===== src/rtl/pesticide_dosing_ctrl.sv =====
// -----------------------------------------------------------------------------
// pesticide_dosing_ctrl
//
// Multi-tank pesticide dosing controller. Each tank has an active-low push
// button that requests one timed dose. A dose may only start while the shared
// process state is "pesticide window" (2'b01) and the tank still has dose
// quota left. The cleaning state (2'b10) re-arms every tank.
//
// Ports:
//   clk       in   system clock, all logic on the rising edge
//   init      in   synchronous active-high reset, overrides every other input
//   state     in   [1:0] process state: 00 idle, 01 window, 10 cleaning, 11 drain
//   button    in   [N_CH-1:0] raw tank buttons, active-low, asynchronous
//   valve_on  out  [N_CH-1:0] dosing valve, high while a dose runs
//   alert_on  out  [N_CH-1:0] green LED: tank dosing or quota exhausted
//   alert_np  out  [N_CH-1:0] red/yellow LED: button held while dosing impossible
//   dose_cnt  out  [N_CH*DW-1:0] per-tank dose counts, tank i at [i*DW +: DW]
// -----------------------------------------------------------------------------
module pesticide_dosing_ctrl #(
    parameter int N_CH        = 2,
    parameter int DEB_CYCLES  = 4,
    parameter int DOSE_CYCLES = 8,
    parameter int MAX_DOSES   = 1,
    localparam int DW         = $clog2(MAX_DOSES + 1)
) (
    input  logic              clk,
    input  logic              init,
    input  logic [1:0]        state,
    input  logic [N_CH-1:0]   button,
    output logic [N_CH-1:0]   valve_on,
    output logic [N_CH-1:0]   alert_on,
    output logic [N_CH-1:0]   alert_np,
    output logic [N_CH*DW-1:0] dose_cnt
);

    // Counter widths. DEB_CYCLES and DOSE_CYCLES are >= 1.
    localparam int DBW = $clog2(DEB_CYCLES + 1);
    localparam int TW  = (DOSE_CYCLES > 1) ? $clog2(DOSE_CYCLES) : 1;

    localparam logic [DBW-1:0] DEB_LAST  = DBW'(DEB_CYCLES - 1);
    localparam logic [TW-1:0]  DOSE_LAST = TW'(DOSE_CYCLES - 1);
    localparam logic [DW-1:0]  DOSE_MAX  = DW'(MAX_DOSES);

    // Process states
    localparam logic [1:0] PS_WINDOW = 2'b01;
    localparam logic [1:0] PS_CLEAN  = 2'b10;

    // Per-tank FSM states
    localparam logic [1:0] ST_IDLE   = 2'd0;
    localparam logic [1:0] ST_DOSING = 2'd1;
    localparam logic [1:0] ST_LOCKED = 2'd2;

    genvar gi;
    generate
        for (gi = 0; gi < N_CH; gi++) begin : g_ch
            logic            sync1_reg;
            logic            sync2_reg;
            logic            deb_level_reg;     // 1 = released, 0 = pressed
            logic [DBW-1:0]  deb_cnt_reg;
            logic            press_pulse_reg;
            logic [1:0]      fsm_reg, fsm_next;
            logic [TW-1:0]   timer_reg, timer_next;
            logic [DW-1:0]   cnt_reg, cnt_next;
            logic            np_reg, np_next;
            logic            quota_full;

            // -----------------------------------------------------------------
            // Input path: 2-FF synchroniser, then a debouncer that only accepts
            // a new level after DEB_CYCLES consecutive differing samples.
            // press_pulse_reg is high for the cycle following the edge where
            // the debounced level becomes "pressed".
            // -----------------------------------------------------------------
            always_ff @(posedge clk) begin
                if (init) begin
                    sync1_reg       <= 1'b1;
                    sync2_reg       <= 1'b1;
                    deb_level_reg   <= 1'b1;
                    deb_cnt_reg     <= '0;
                    press_pulse_reg <= 1'b0;
                end else begin
                    sync1_reg       <= button[gi];
                    sync2_reg       <= sync1_reg;
                    press_pulse_reg <= 1'b0;
                    if (sync2_reg == deb_level_reg) begin
                        deb_cnt_reg <= '0;
                    end else if (deb_cnt_reg == DEB_LAST) begin
                        deb_cnt_reg     <= '0;
                        deb_level_reg   <= sync2_reg;
                        press_pulse_reg <= ~sync2_reg;
                    end else begin
                        deb_cnt_reg <= deb_cnt_reg + DBW'(1);
                    end
                end
            end

            assign quota_full = (cnt_reg == DOSE_MAX);

            // -----------------------------------------------------------------
            // Dose FSM. Cleaning wins over everything (and swallows a press
            // pulse arriving in the same cycle). Leaving the window mid-dose
            // aborts without counting the dose.
            // -----------------------------------------------------------------
            always_comb begin
                fsm_next   = fsm_reg;
                timer_next = timer_reg;
                cnt_next   = cnt_reg;
                if (state == PS_CLEAN) begin
                    fsm_next   = ST_IDLE;
                    timer_next = '0;
                    cnt_next   = '0;
                end else begin
                    case (fsm_reg)
                        ST_IDLE: begin
                            if (press_pulse_reg && (state == PS_WINDOW) && !quota_full) begin
                                fsm_next   = ST_DOSING;
                                timer_next = DOSE_LAST;
                            end
                        end
                        ST_DOSING: begin
                            if (state != PS_WINDOW) begin
                                fsm_next = ST_IDLE;
                            end else if (timer_reg == '0) begin
                                // Saturating: the count can never pass MAX_DOSES.
                                cnt_next = quota_full ? cnt_reg : cnt_reg + DW'(1);
                                fsm_next = (cnt_next == DOSE_MAX) ? ST_LOCKED : ST_IDLE;
                            end else begin
                                timer_next = timer_reg - TW'(1);
                            end
                        end
                        ST_LOCKED: begin
                            fsm_next = ST_LOCKED;
                        end
                        default: begin
                            fsm_next = ST_IDLE;
                        end
                    endcase
                end
            end

            // Held button while a dose cannot start: wrong process state, tank
            // busy, or quota used up. Evaluated on current registered values.
            always_comb begin
                np_next = ~deb_level_reg &&
                          ((state != PS_WINDOW) || (fsm_reg != ST_IDLE) || quota_full);
            end

            always_ff @(posedge clk) begin
                if (init) begin
                    fsm_reg   <= ST_IDLE;
                    timer_reg <= '0;
                    cnt_reg   <= '0;
                    np_reg    <= 1'b0;
                end else begin
                    fsm_reg   <= fsm_next;
                    timer_reg <= timer_next;
                    cnt_reg   <= cnt_next;
                    np_reg    <= np_next;
                end
            end

            assign valve_on[gi]           = (fsm_reg == ST_DOSING);
            assign alert_on[gi]           = (fsm_reg == ST_DOSING) || (fsm_reg == ST_LOCKED);
            assign alert_np[gi]           = np_reg;
            assign dose_cnt[gi*DW +: DW]  = cnt_reg;
        end
    endgenerate

endmodule


===== config.mk =====
export PLATFORM = ihp-sg13g2
export DESIGN_NAME = pesticide_dosing_ctrl
export DESIGN_NICKNAME = d
export VERILOG_FILES = /design/src/rtl/pesticide_dosing_ctrl.sv
export SDC_FILE = /design/constraint.sdc
export NUM_CORES = 1
export LEC_CHECK = 0
export BUFFER_PORTS_ARGS = -buffer_cell sg13g2_buf_4
export CORE_ASPECT_RATIO = 0.9
export CORE_MARGIN = 25
export CORE_UTILIZATION = 29
export DETAILED_ROUTE_END_ITERATION = 16
export PLACE_DENSITY = 0.46
export SYNTH_ARGS = -nofsm -noshare
export SYNTH_HDL_FRONTEND = slang
export SYNTH_SLANG_ARGS = --single-unit

===== constraint.sdc =====
create_clock -name clk -period 1.6 [get_ports clk]
set_input_delay 0.08 -clock clk [delete_from_list [all_inputs] [get_ports clk]]
set_output_delay 0.08 -clock clk [all_outputs]
set_load 0.01 [all_outputs]

; ---- Yosys cells after proc, flatten, opt, wreduce, memory -nomap -nowiden
; Cells that the tools add are included.
[word_totals]
latchBits = 0
ff_bits = 28
memories = 0
word_cells = 107
mem_bits_rw = 0
mem_bits_ro = 0
out_inout_bits = 8
inputBits = 6
[op_classes]
n_eq_ne = 19
shift = 0
n_mux = 20
mul = 0
order_cmp = 0
bitwise_logic = 9
div_mod_pow = 0
n_reduce_logical = 35
addsub = 6
[op_table]
columns = cell, count
row1 = $mux 3, 6
row2 = $mux 2, 8
row3 = $ne 2x2->1 const B, 6
row4 = $pmux 2 s3, 2
row5 = $pmux 3 s2, 2
row6 = $reduce_or 3->1, 4
row7 = $not 1->1, 9
row8 = $reduce_and 2->1, 4
row9 = $reduce_and 4->1, 2
row10 = $reduce_bool 2->1, 4
row11 = $add 3x1->3 const B, 2
row12 = $eq 2x1->1 const B, 3
row13 = $eq 2x2->1 const B, 3
row14 = $eq 3x2->1 const B, 2
row15 = $logic_and 1x1->1, 6
row16 = $logic_not 3->1, 2
row17 = $logic_or 1x1->1, 6
row18 = $ne 3x1->1 const B, 2
row19 = $reduce_and 3->1, 2
row20 = $sub 3x1->3 const B, 2
row21 = $logic_not 2->1, 2
row22 = $add 1x1->1 const B, 2
row23 = $eq 1x1->1, 2
row24 = $logic_not 1->1, 2
row25 = other kinds (3), 4

; ---- Logic depth before layout (Yosys ltp)
; Gate-level depths: netlist of run 1.
[depth]
ltp_word = 6
depth_mapped = 5
mapped_depth_nobuf = 5

; ---- Worst setup path before layout of run 1
; Ideal clock, no wire load.
[synth_path]
path_type = register -> register
startpoint = register g_ch[0].fsm_reg[1]
endpoint = register g_ch[0].timer_reg[2]
setup_ns = 0.138
period_less_slack_ns = 0.770
slack_ns = 0.830
required_time_ns = 1.462
arrival_time_ns = 0.631
path_buffers = 0
stages_incl_launch_ff = 6
cell_sequence = dfrbpq_1 > nand2b_1 > inv_1 > nand2b_1 > nand3_1 > a221oi_1
[synth_between]
elab_chain_cells = 3
elab_cells_between_ends = 8
classes_between = eq/ne: 4 / mux: 1 / reduce/logical: 3
[synth_lines]
columns = element, line_no
row1 = from (decl), 61  ; logic [1:0] fsm_reg, fsm_next;
row2 = from (signal assigned), 154  ; fsm_reg <= fsm_next;
row3 = $eq 2x1->1 *, --
row4 = named net valve_on[0], 30  ; output logic [N_CH-1:0] valve_on,
row5 = $ne 2x2->1 (no source line) or $reduce_bool 2->1 (tied branches), --
row6 = $reduce_and 4->1 (no source line), --
row7 = to (signal assigned), 155  ; timer_reg <= timer_next;
row8 = to (decl), 62  ; logic [TW-1:0] timer_reg, timer_next;
; Mark *: on every way through the listed nets, which the timed path passes. The rest lies on a longest branch.
; A chain may end at the register's enable or synchronous reset.

; ---- Worst setup path after layout of run 1
[layout_path]
startpoint = register g_ch[0].timer_reg[0]
endpoint = register g_ch[0].timer_reg[2]
[layout_between]
elab_chain_cells = 4
elab_cells_between_ends = 7
classes_between = add/sub: 1 / eq/ne: 1 / mux: 3 / reduce/logical: 2
[layout_lines]
columns = element, line_no
row1 = $sub 3x1->3, 127  ; timer_next = timer_reg - TW'(1);
row2 = $mux 3, 122  ; end else if (timer_reg == '0) begin
row3 = $mux 3, 120  ; if (state != PS_WINDOW) begin
row4 = $pmux 3 s2, 112  ; case (fsm_reg)
; Parallel ways exist; a longest one is shown, timed or not. The select of a mux whose other input is x is not followed.

==> results of run 1 <==
==> per-stage QoR <==
step	total power [mW]	hold WS [ns]	cells
3_5_place_dp	0.982	0.254	165
6_report	1.22	0.0449	170
2_1_floorplan	0.969	0.185	155
4_1_cts	1.24	0.0433	170
3_3_place_gp	0.982	0.255	165
5_1_grt	1.26	0.0453	170
==> kinds of logic (layout without fill, tap and decap cells) <==
group                     after synthesis  in the layout  share of synthesized area
AOI/OAI and AO/OA                      15             15                     0.0690
and+or+nand+nor                        62             62                      0.244
xor gates and xnor gates                4              4                     0.0254
other                                   1             28                    0.00317
muxes                                   2              2                     0.0159
buffers and inverters                  16             31                     0.0428
DFF                                    28             28                      0.600
==> final cells by class <==
cell class	instances	area share
Inverter	10	0.0200
Multi-Input combinational cell	83	0.298
Sequential cell	28	0.504
Tie cell	28	0.0746
Clock buffer	5	0.0266
Timing Repair Buffer	16	0.0773
==> layer usage <==
metal	share of wire	up-vias	global-route usage
Metal5	0	-	0
Metal1	-	505	-
Metal2	0.54	375	0.0532
Metal4	0.0039	0	0
Metal3	0.46	5	0.0420
==> worst register-to-register path, stage delays in order, from the launching register on <==
cell and delay, ns:
dfrbpq_1 0.22, nor2_1 0.08, a22oi_1 0.18, nand3_1 0.11
a221oi_1 0.15
==> worst paths after layout <==
check	from	end	slack (ns)	cells past startpoint
setup / recovery	g_ch[0].timer_reg[0]	g_ch[0].timer_reg[2]	0.72	4
hold / removal	init	g_ch[1].press_pulse_reg	0.04	2
setup reg to reg	g_ch[0].timer_reg[0]	g_ch[0].timer_reg[2]	0.72	4
hold reg to reg	g_ch[1].deb_cnt_reg[2]	g_ch[1].press_pulse_reg	0.28	1
==> power by group through the flow <==
stage                     Sequential, mW  Combinational (mW)  Clock [mW]
after global routing               0.933              0.0396       0.291
after global placement             0.947              0.0346           0
after floorplan                    0.947              0.0217           0
final                              0.935              0.0346       0.255
after detailed placement           0.948              0.0345           0
after CTS                          0.934              0.0345       0.269
==> placed cells by master, fill, tap and decap left out <==
cell type,Yosys,layout
nand2b_2,1,1
xnor2_1,4,4
dfrbpq_1,28,28
and2_1,1,1
a21oi_1,9,9
nor2_1,8,8
tiehi,1,28
mux2_1,2,2
and3_1,2,2
or2_1,6,6
nand3b_1,1,1
nand2_1,11,11
buf_4,0,18
nor2b_1,3,3
nor2_2,2,2
a22oi_1,2,2
nor4_1,6,6
nand3_1,3,3
nand2b_1,7,7
inv_1,10,10
nor3_1,11,11
buf_1,6,3
a221oi_1,2,2
a21o_1,2,2
==> key figures, run 1 <==
Layout
  • Share of cells above drive strength 1: 0.124
  • Area of the multi-input gates: 811 µm²
  • Area grow syn2layout: 19.0%
  • Antenna cells: 0
  • Nets@finish: 178
  • Design area: 2720 µm²
  • Fin util: 0.368
  • Fillers: between 400 and 500
  • Storage cell area: 1370 µm²

Timing
  • Final hold viol count: 0
  • Final Critical Period: 0.881 ns
  • Tightest Pin Transition: about 0.19 ns
  • Slew HR: 0.924
  • Slew Limit Fails: 0
  • Setup tns final: 0 ns
  • Max-fanout violation count: 0
  • Max Clock Skew: approximately 0.00043 ns
  • Fmax: roughly 1100 MHz
  • RSZ-0062 raised after global routing: false
  • Final Cycle Share: 0.551
  • Post-route setup slack: between 0.7 and 0.8 ns
  • Setup Viol. Count Final: 0

Global route
  • Tot GR Track Use: 0.0235
  • Global-route wire length before repair: just over 5000 µm
  • Largest net degree at the start of global routing: 8
  • Global route total overflow: 0
  • Vias in the first global route: 905
  • Antenna violations before repair: 0

Synth
  • Register area share after synthesis: 0.600
  • Mapped Area: roughly 2300 µm²
  • Commonest cells post-synth: dfrbpq_1, nand2_1, nor3_1
  • Main synth FF type: dfrbpq_1
  • Yosys cell types: 23
  • Yosys reg bits: 28
  • Cell taking the most area after synthesis: dfrbpq_1
  • Synth area leaders: dfrbpq_1, nor3_1, a21oi_1, nand2_1, nor4_1
  • Synth Instances: 128
  • Syn Area/Cell: around 18 µm²
  • Count leader, synth: dfrbpq_1
  • Synth top area share: 0.600
  • Warnings, synthesis: 1

Power
  • Leakage: 300 nW
  • Pwr/cell area: 449 nW/µm²
  • Sw Ratio: 0.132
  • Clock share of power: 0.208
  • Reg power frac: 0.764
  • Comb power frac: 0.028
  • Switching pwr: 0.162 mW
  • Int Pwr: approximately 1.1 mW
  • VDD IR-drop max: roughly 2.6 mV

Place
  • Pre-CTS setup slack: around 0.71 ns
  • Port bufs: 13
  • Post-place instance area: 2650 µm²
  • Hpwl dp: between 2000 and 2500 µm
  • GP Congestion: 0.458

Die
  • CORE AREA: 7390 µm²
  • Die X: 144 µm
  • Rows: 21
  • Initial standard-cell utilization of the core: 0.310
  • Io pins: 14
  • Die Area: 19300 µm²
  • Chip height: 134 µm
  • N_taps: 0

Detailed routing
  • First-iteration detailed-routing DRC count: 36
  • Vias after detailed routing: a little under 900
  • DR WL/cell: 18.3 µm
  • Post-route ant nets: 0
  • Drt first pass iters: 4
  • Routed wl Metal4: 12 µm
  • Routed WL: 3100 µm
  • Via density: 5.21
  • Metal3 wire len: 1410 µm
  • Metal2 wire length: 1680 µm
  • DRC: 0

Worst setup path
  • Worst Path Arrival: 0.94 ns
  • Crit end category: register
  • CP Buf/Inv Count: 0
  • Worst EP required: about 1.7 ns
  • CP Launch Type: register
  • CP cell instances: nor2_1 -> a22oi_1 -> nand3_1 -> a221oi_1
  • Top delay family on crit path: compound AO/OA/AOI/OAI gates
  • Worst-path fanout max: 5
  • Slowest stage delay, CP: 0.22 ns
  • CP Class: register to register
  • Slowest stage cell, crit path: dfrbpq_1

Clocking
  • CTS Buf Count: 5
  • Hold buffers post-CTS: 0
  • Post-CTS setup buffers: 0
  • Worst-path clk slew: 0.05 ns
  • Clock Tree Buf Depth: 2
  • CTS tree: built
  • Clock root cell: buf_4
  • Clock latency on the worst-skew pair: 0.19 ns
  • Clock sink count: 28
  • Post-cts resize count: 0
  • H-tree level count: 2

Job
  • Max-cap violations: 0

Status
  • Outcome: finished clean

Worst hold path
  • Worst hold path type: input pin to register
(Power assumes the default switching activity.)
==> run 2: changes to the inputs <==
--- a/config.mk
+++ b/config.mk
@@ -10,7 +10,7 @@
 export CORE_MARGIN = 25
 export CORE_UTILIZATION = 29
 export DETAILED_ROUTE_END_ITERATION = 16
-export PLACE_DENSITY = 0.46
+export PLACE_DENSITY = 0.48
 export SYNTH_ARGS = -nofsm -noshare
 export SYNTH_HDL_FRONTEND = slang
 export SYNTH_SLANG_ARGS = --single-unit
==> constraint.sdc (replaced) <==
create_clock -name clk -period 0.8 [get_ports clk]
set_input_delay 0.04 -clock clk [delete_from_list [all_inputs] [get_ports clk]]
set_output_delay 0.04 -clock clk [all_outputs]
set_load 0.01 [all_outputs]
==> key figures, run 2 (synthesized netlist as in run 1, its figures left out) <==
Status
  • Outcome: complete, but fails checks
  • Failing checks: setup timing

Detailed routing
  • Routed WL: approximately 3600 µm
  • Drt first pass iters: 4
  • Metal3 wire len: 1600 µm
  • Post-route ant nets: 0
  • DR WL/cell: 18.8 µm
  • First-iteration detailed-routing DRC count: 54
  • Routed wl Metal4: 83 µm
  • Metal2 wire length: 1890 µm
  • DRC: 0
  • Top sig layer: Metal4
  • Via density: 5.19
  • Vias after detailed routing: 986

Die
  • Rows: 21
  • Io pins: 14
  • N_taps: 0
  • Die X: 144 µm
  • CORE AREA: between 7000 and 8000 µm²
  • Die Area: just under 20000 µm²
  • Chip height: roughly 130 µm
  • Initial standard-cell utilization of the core: 0.310

Power
  • Pwr/cell area: 843 nW/µm²
  • Leakage: about 290 nW
  • Overall Power: around 2.5 mW
  • VDD IR-drop max: around 14 mV

Clocking
  • Clock Tree Buf Depth: 2
  • Worst-path clk slew: around 0.050 ns
  • Hold buffers post-CTS: 0
  • CTS Buf Count: 5
  • Clock sink count: 28
  • H-tree level count: 2
  • Clock latency on the worst-skew pair: ~0.2 ns
  • Clock root cell: buf_4
  • CTS tree: built

Layout
  • Commonest non-fill, non-tap cell in the layout: tiehi
  • Antenna cells: 0
  • Fillers: between 400 and 500
  • Nets@finish: 198
  • Highest-count cells in the layout ignoring fill and taps: tiehi, dfrbpq_1, buf_1, buf_4, nor3_1
  • Final cell count without fillers: 190
  • Design area: 2930 µm²
  • Fin util: 0.396
  • Area grow syn2layout: 28.1%
  • Share of cells above drive strength 1: 0.179

Worst setup path
  • Worst Path Arrival: about 0.9 ns
  • Worst-path fanout max: 4
  • CP Launch Type: register
  • Top delay family on crit path: compound AO/OA/AOI/OAI gates
  • Worst EP required: 0.86 ns
  • CP cell instances: nor2b_1 -> a22oi_1 -> nand3_1 -> a221oi_1
  • CP Buf/Inv Count: 0
  • Slowest stage delay, CP: 0.20 ns
  • Slowest stage cell, crit path: dfrbpq_2
  • CP Class: register to register
  • Crit end category: register

Timing
  • Final Critical Period: roughly 0.8 ns
  • Post-route setup slack: -0.0165 ns
  • Max-fanout violation count: 0
  • Fmax: 1220 MHz
  • Setup Viol. Count Final: 1
  • RSZ-0062 raised after global routing: true
  • Setup tns final: -0.0165 ns
  • Hold slack final: 0.0168 ns
  • Final Cycle Share: 1.02
  • Final hold viol count: 0
  • Max Clock Skew: between 0.003 and 0.004 ns
  • Tightest Pin Transition: between 0.15 and 0.2 ns
  • Slew HR: 0.933
  • Slew Limit Fails: 0

Job
  • Max-cap violations: 0

Place
  • Hpwl dp: 2750 µm
  • Post-place instance area: about 2800 µm²
  • Port bufs: 13
  • GP Congestion: between 0.4 and 0.5
  • Post-placement cell count: about 180
  • Pre-CTS setup slack: -0.0205 ns

Global route
  • Global route total overflow: 0
  • Vias in the first global route: 1016
  • Largest net degree at the start of global routing: 9
  • Antenna violations before repair: 0
  • Tot GR Track Use: 0.0270
  • Global-route wire length before repair: approximately 5700 µm

Worst hold path
  • Worst hold path type: input pin to register
-- run 2: layout make-up --
type | count | area (µm²) | share of cell area
tie | 28 | 203 | 0.0693
clock buffer | 5 | 72.6 | 0.0248
multi-input combinational | 83 | 842 | 0.287
timing repair buffer | 36 | 377 | 0.129
inverter | 10 | 56.2 | 0.0192
sequential | 28 | 1380 | 0.471
-- run 2: layer usage --
layer,GRT usage,up-vias
Metal1,-,549
Metal2,0.0650,422
Metal3,0.0452,15
Metal4,0,0
Metal5,0,-
-- run 2: path summary, 6_finish.rpt --
check                    startpoint                     end  slack, ns  depth (start not counted)
max              g_ch[0].fsm_reg[0]    g_ch[0].timer_reg[2]      -0.02                          4
min                       button[0]       g_ch[0].sync1_reg       0.02                          2
max reg2reg      g_ch[0].fsm_reg[0]    g_ch[0].timer_reg[2]      -0.02                          4
min reg2reg  g_ch[0].deb_cnt_reg[0]  g_ch[0].deb_cnt_reg[0]       0.28                          1
-- run 2: report_power, final --
part	switching (mW)	internal [mW]
clock	0.291	0.232
combinational	0.0459	0.0310
sequential	0.00391	1.87
total	0.341	2.13
-- run 2: what timing repair did --
item                                    in CTS  in global routing
resized for setup                            6                  9
pin swaps                                    3                  5
endpoints found under the setup margin       5                 15
setup buffers                                0                  3
==> run 3: changes to the inputs <==
--- a/config.mk
+++ b/config.mk
@@ -6,11 +6,14 @@
 export NUM_CORES = 1
 export LEC_CHECK = 0
 export BUFFER_PORTS_ARGS = -buffer_cell sg13g2_buf_4
+export CELL_PAD_IN_SITES_DETAIL_PLACEMENT = 1
+export CELL_PAD_IN_SITES_GLOBAL_PLACEMENT = 2
 export CORE_ASPECT_RATIO = 0.9
 export CORE_MARGIN = 25
 export CORE_UTILIZATION = 29
 export DETAILED_ROUTE_END_ITERATION = 16
-export PLACE_DENSITY = 0.48
+export PLACE_DENSITY = 0.64
+export SETUP_SLACK_MARGIN = 0.5
 export SYNTH_ARGS = -nofsm -noshare
 export SYNTH_HDL_FRONTEND = slang
 export SYNTH_SLANG_ARGS = --single-unit
==> key figures, run 3 (synthesized netlist as in run 1, its figures left out) <==
Worst setup path
  • Worst Path Arrival: about 0.9 ns
  • CP cell instances: buf_2 -> nand2b_2 -> nor2_2 -> nand3b_1 -> a21oi_1
  • Worst setup startpoint: g_ch[1].fsm_reg[0]
  • Slowest stage cell, crit path: dfrbpq_2
  • Worst EP required: roughly 0.88 ns
  • Crit path to: g_ch[1].fsm_reg[1]
  • CP Launch Type: register
  • Slowest stage delay, CP: between 0.2 and 0.25 ns
  • Reg2reg path depth: 5
  • CP Class: register to register
  • R2R setup slack: -0.04 ns
  • Worst r2r src: g_ch[1].fsm_reg[0]
  • Crit end category: register
  • Worst-path fanout max: 4
  • Reg-to-reg endpoint: g_ch[1].fsm_reg[1]

Global route
  • Tot GR Track Use: 0.0309
  • Global-route wire length before repair: around 6500 µm
  • Vias in the first global route: 1058
  • Antenna violations before repair: 0
  • Global route total overflow: 0
  • Largest net degree at the start of global routing: 9

Die
  • Die Area: 19300 µm²
  • Rows: 21
  • Io pins: 14
  • N_taps: 0
  • CORE AREA: 7390 µm²
  • Chip height: 134 µm
  • Initial standard-cell utilization of the core: 0.310
  • Die X: 144 µm

Timing
  • Final Cycle Share: 1.04
  • Max-fanout violation count: 0
  • Slew HR: 0.911
  • Fmax: approximately 1200 MHz
  • Post-route setup slack: -0.0354 ns
  • RSZ-0062 raised after global routing: true
  • Hold slack final: -0.00464 ns
  • Tightest Pin Transition: 0.222 ns
  • Slew Limit Fails: 0
  • Max Clock Skew: 0.00462 ns
  • Setup Viol. Count Final: 6
  • Final hold viol count: 1
  • Final Critical Period: 0.835 ns

Layout
  • Nets@finish: 214
  • Highest-count cells in the layout ignoring fill and taps: buf_1, tiehi, buf_4, dfrbpq_2, dfrbpq_1
  • Area grow syn2layout: 46.2%
  • Antenna cells: 0
  • Share of cells above drive strength 1: 0.388
  • Fillers: about 510

Detailed routing
  • DRC: 0
  • Vias after detailed routing: 1012
  • Post-route ant nets: 0
  • Drt first pass iters: 3
  • Routed WL: roughly 4300 µm
  • DR WL/cell: between 20 and 25 µm
  • Metal2 wire length: 2690 µm
  • Metal3 wire len: roughly 1600 µm
  • First-iteration detailed-routing DRC count: 33
  • Via density: 4.84
  • Routed wl Metal4: 0 µm

Power
  • Sw Ratio: 0.143
  • VDD IR-drop max: around 4.9 mV
  • Pwr/cell area: 762 nW/µm²
  • Reg power frac: 0.736
  • Switching pwr: about 0.36 mW
  • Int Pwr: ~2.2 mW
  • Comb power frac: 0.038
  • Leakage: approximately 250 nW
  • Clock share of power: 0.227

Place
  • Port bufs: 13
  • Hpwl dp: 2940 µm
  • GP Congestion: 0.445
  • Pre-CTS setup slack: -0.0164 ns

Clocking
  • CTS Buf Count: 5
  • Clock Tree Buf Depth: 2
  • Worst-path clk slew: roughly 0.050 ns
  • H-tree level count: 2
  • CTS tree: built
  • Clock latency on the worst-skew pair: 0.20 ns
  • Clock sink count: 28
  • Clock root cell: buf_4

Worst hold path
  • Worst hold path type: input pin to register

Status
  • Failing checks: hold timing, setup timing
  • Outcome: complete, but fails checks

Job
  • Max-cap violations: 0
## run 3: cell types whose count changed in the layout (fill, tap and decap cells not counted), sizes merged
cell | before | now
buf | 41 | 60
## run 3: layer usage
| layer | global-route usage | share of wire | up-vias |
|---|---|---|---|
| Metal5 | 0 | 0 | - |
| Metal3 | 0.0463 | 0.37 | 0 |
| Metal2 | 0.0813 | 0.63 | 428 |
| Metal4 | 0 | 0 | 0 |
| Metal1 | - | - | 584 |
## run 3: power by group through the flow
stage          Combinational (mW)  Sequential (mW)  Clock [mW]
3_3_place_gp               0.0757             1.90           0
2_1_floorplan              0.0438             1.90           0
6_report                   0.0962             1.87       0.577
4_1_cts                    0.0821             1.87       0.613
3_5_place_dp               0.0757             1.90           0
5_1_grt                     0.109             1.87       0.673
## run 3: layout make-up
class / count / area (µm²) / share of cell area
Sequential cell: 28 / 1400 / 0.418
Multi-Input combinational cell: 83 / 989 / 0.296
Timing Repair Buffer: 52 / 597 / 0.179
Tie cell: 28 / 203 / 0.0608
Clock buffer: 8 / 94.3 / 0.0282
Inverter: 10 / 61.7 / 0.0184
## run 3: timing repair
item / 4_1_cts / 5_1_grt
pin swaps: 13 / 12
setup buffers: 13 / 10
setup endpoints to repair: 34 / 34
gates resized for setup: 27 / 23
hold endpoints to repair: 1 / 2
## run 3: worst max-delay path: cells and delay by family (launching register included)
family / cells / cell delay (ns)
compound gates: 1 / 0.10
flops: 1 / 0.21
simple gates: 3 / 0.32
buf+inv: 1 / 0.08
## run 3: stage by stage
| stage | TNS, ns | total power, mW | instances | utilization | cell area, µm² |
|---|---|---|---|---|---|
| final | -0.112 | 2.55 | 209 | 0.452 | 3340 |
| after detailed placement | -0.0164 | 1.97 | 178 | 0.378 | 2790 |
| after global routing | -0.832 | 2.65 | 209 | 0.452 | 3340 |
| after global placement | -0.00420 | 1.97 | 178 | 0.378 | 2790 |
| after CTS | -0.0430 | 2.56 | 199 | 0.423 | 3120 |
| after floorplan | 0 | 1.94 | 155 | - | 2530 |
## run 3: how the worst min path moves through the flow
stage,cells after the start,to,from
after global routing,2,g_ch[1].np_reg,init
after detailed placement,2,g_ch[1].np_reg,init
after floorplan,1,g_ch[0].sync1_reg,button[0]
final,2,g_ch[1].np_reg,init
after global placement,2,g_ch[0].sync1_reg,button[0]
after CTS,2,g_ch[1].np_reg,init
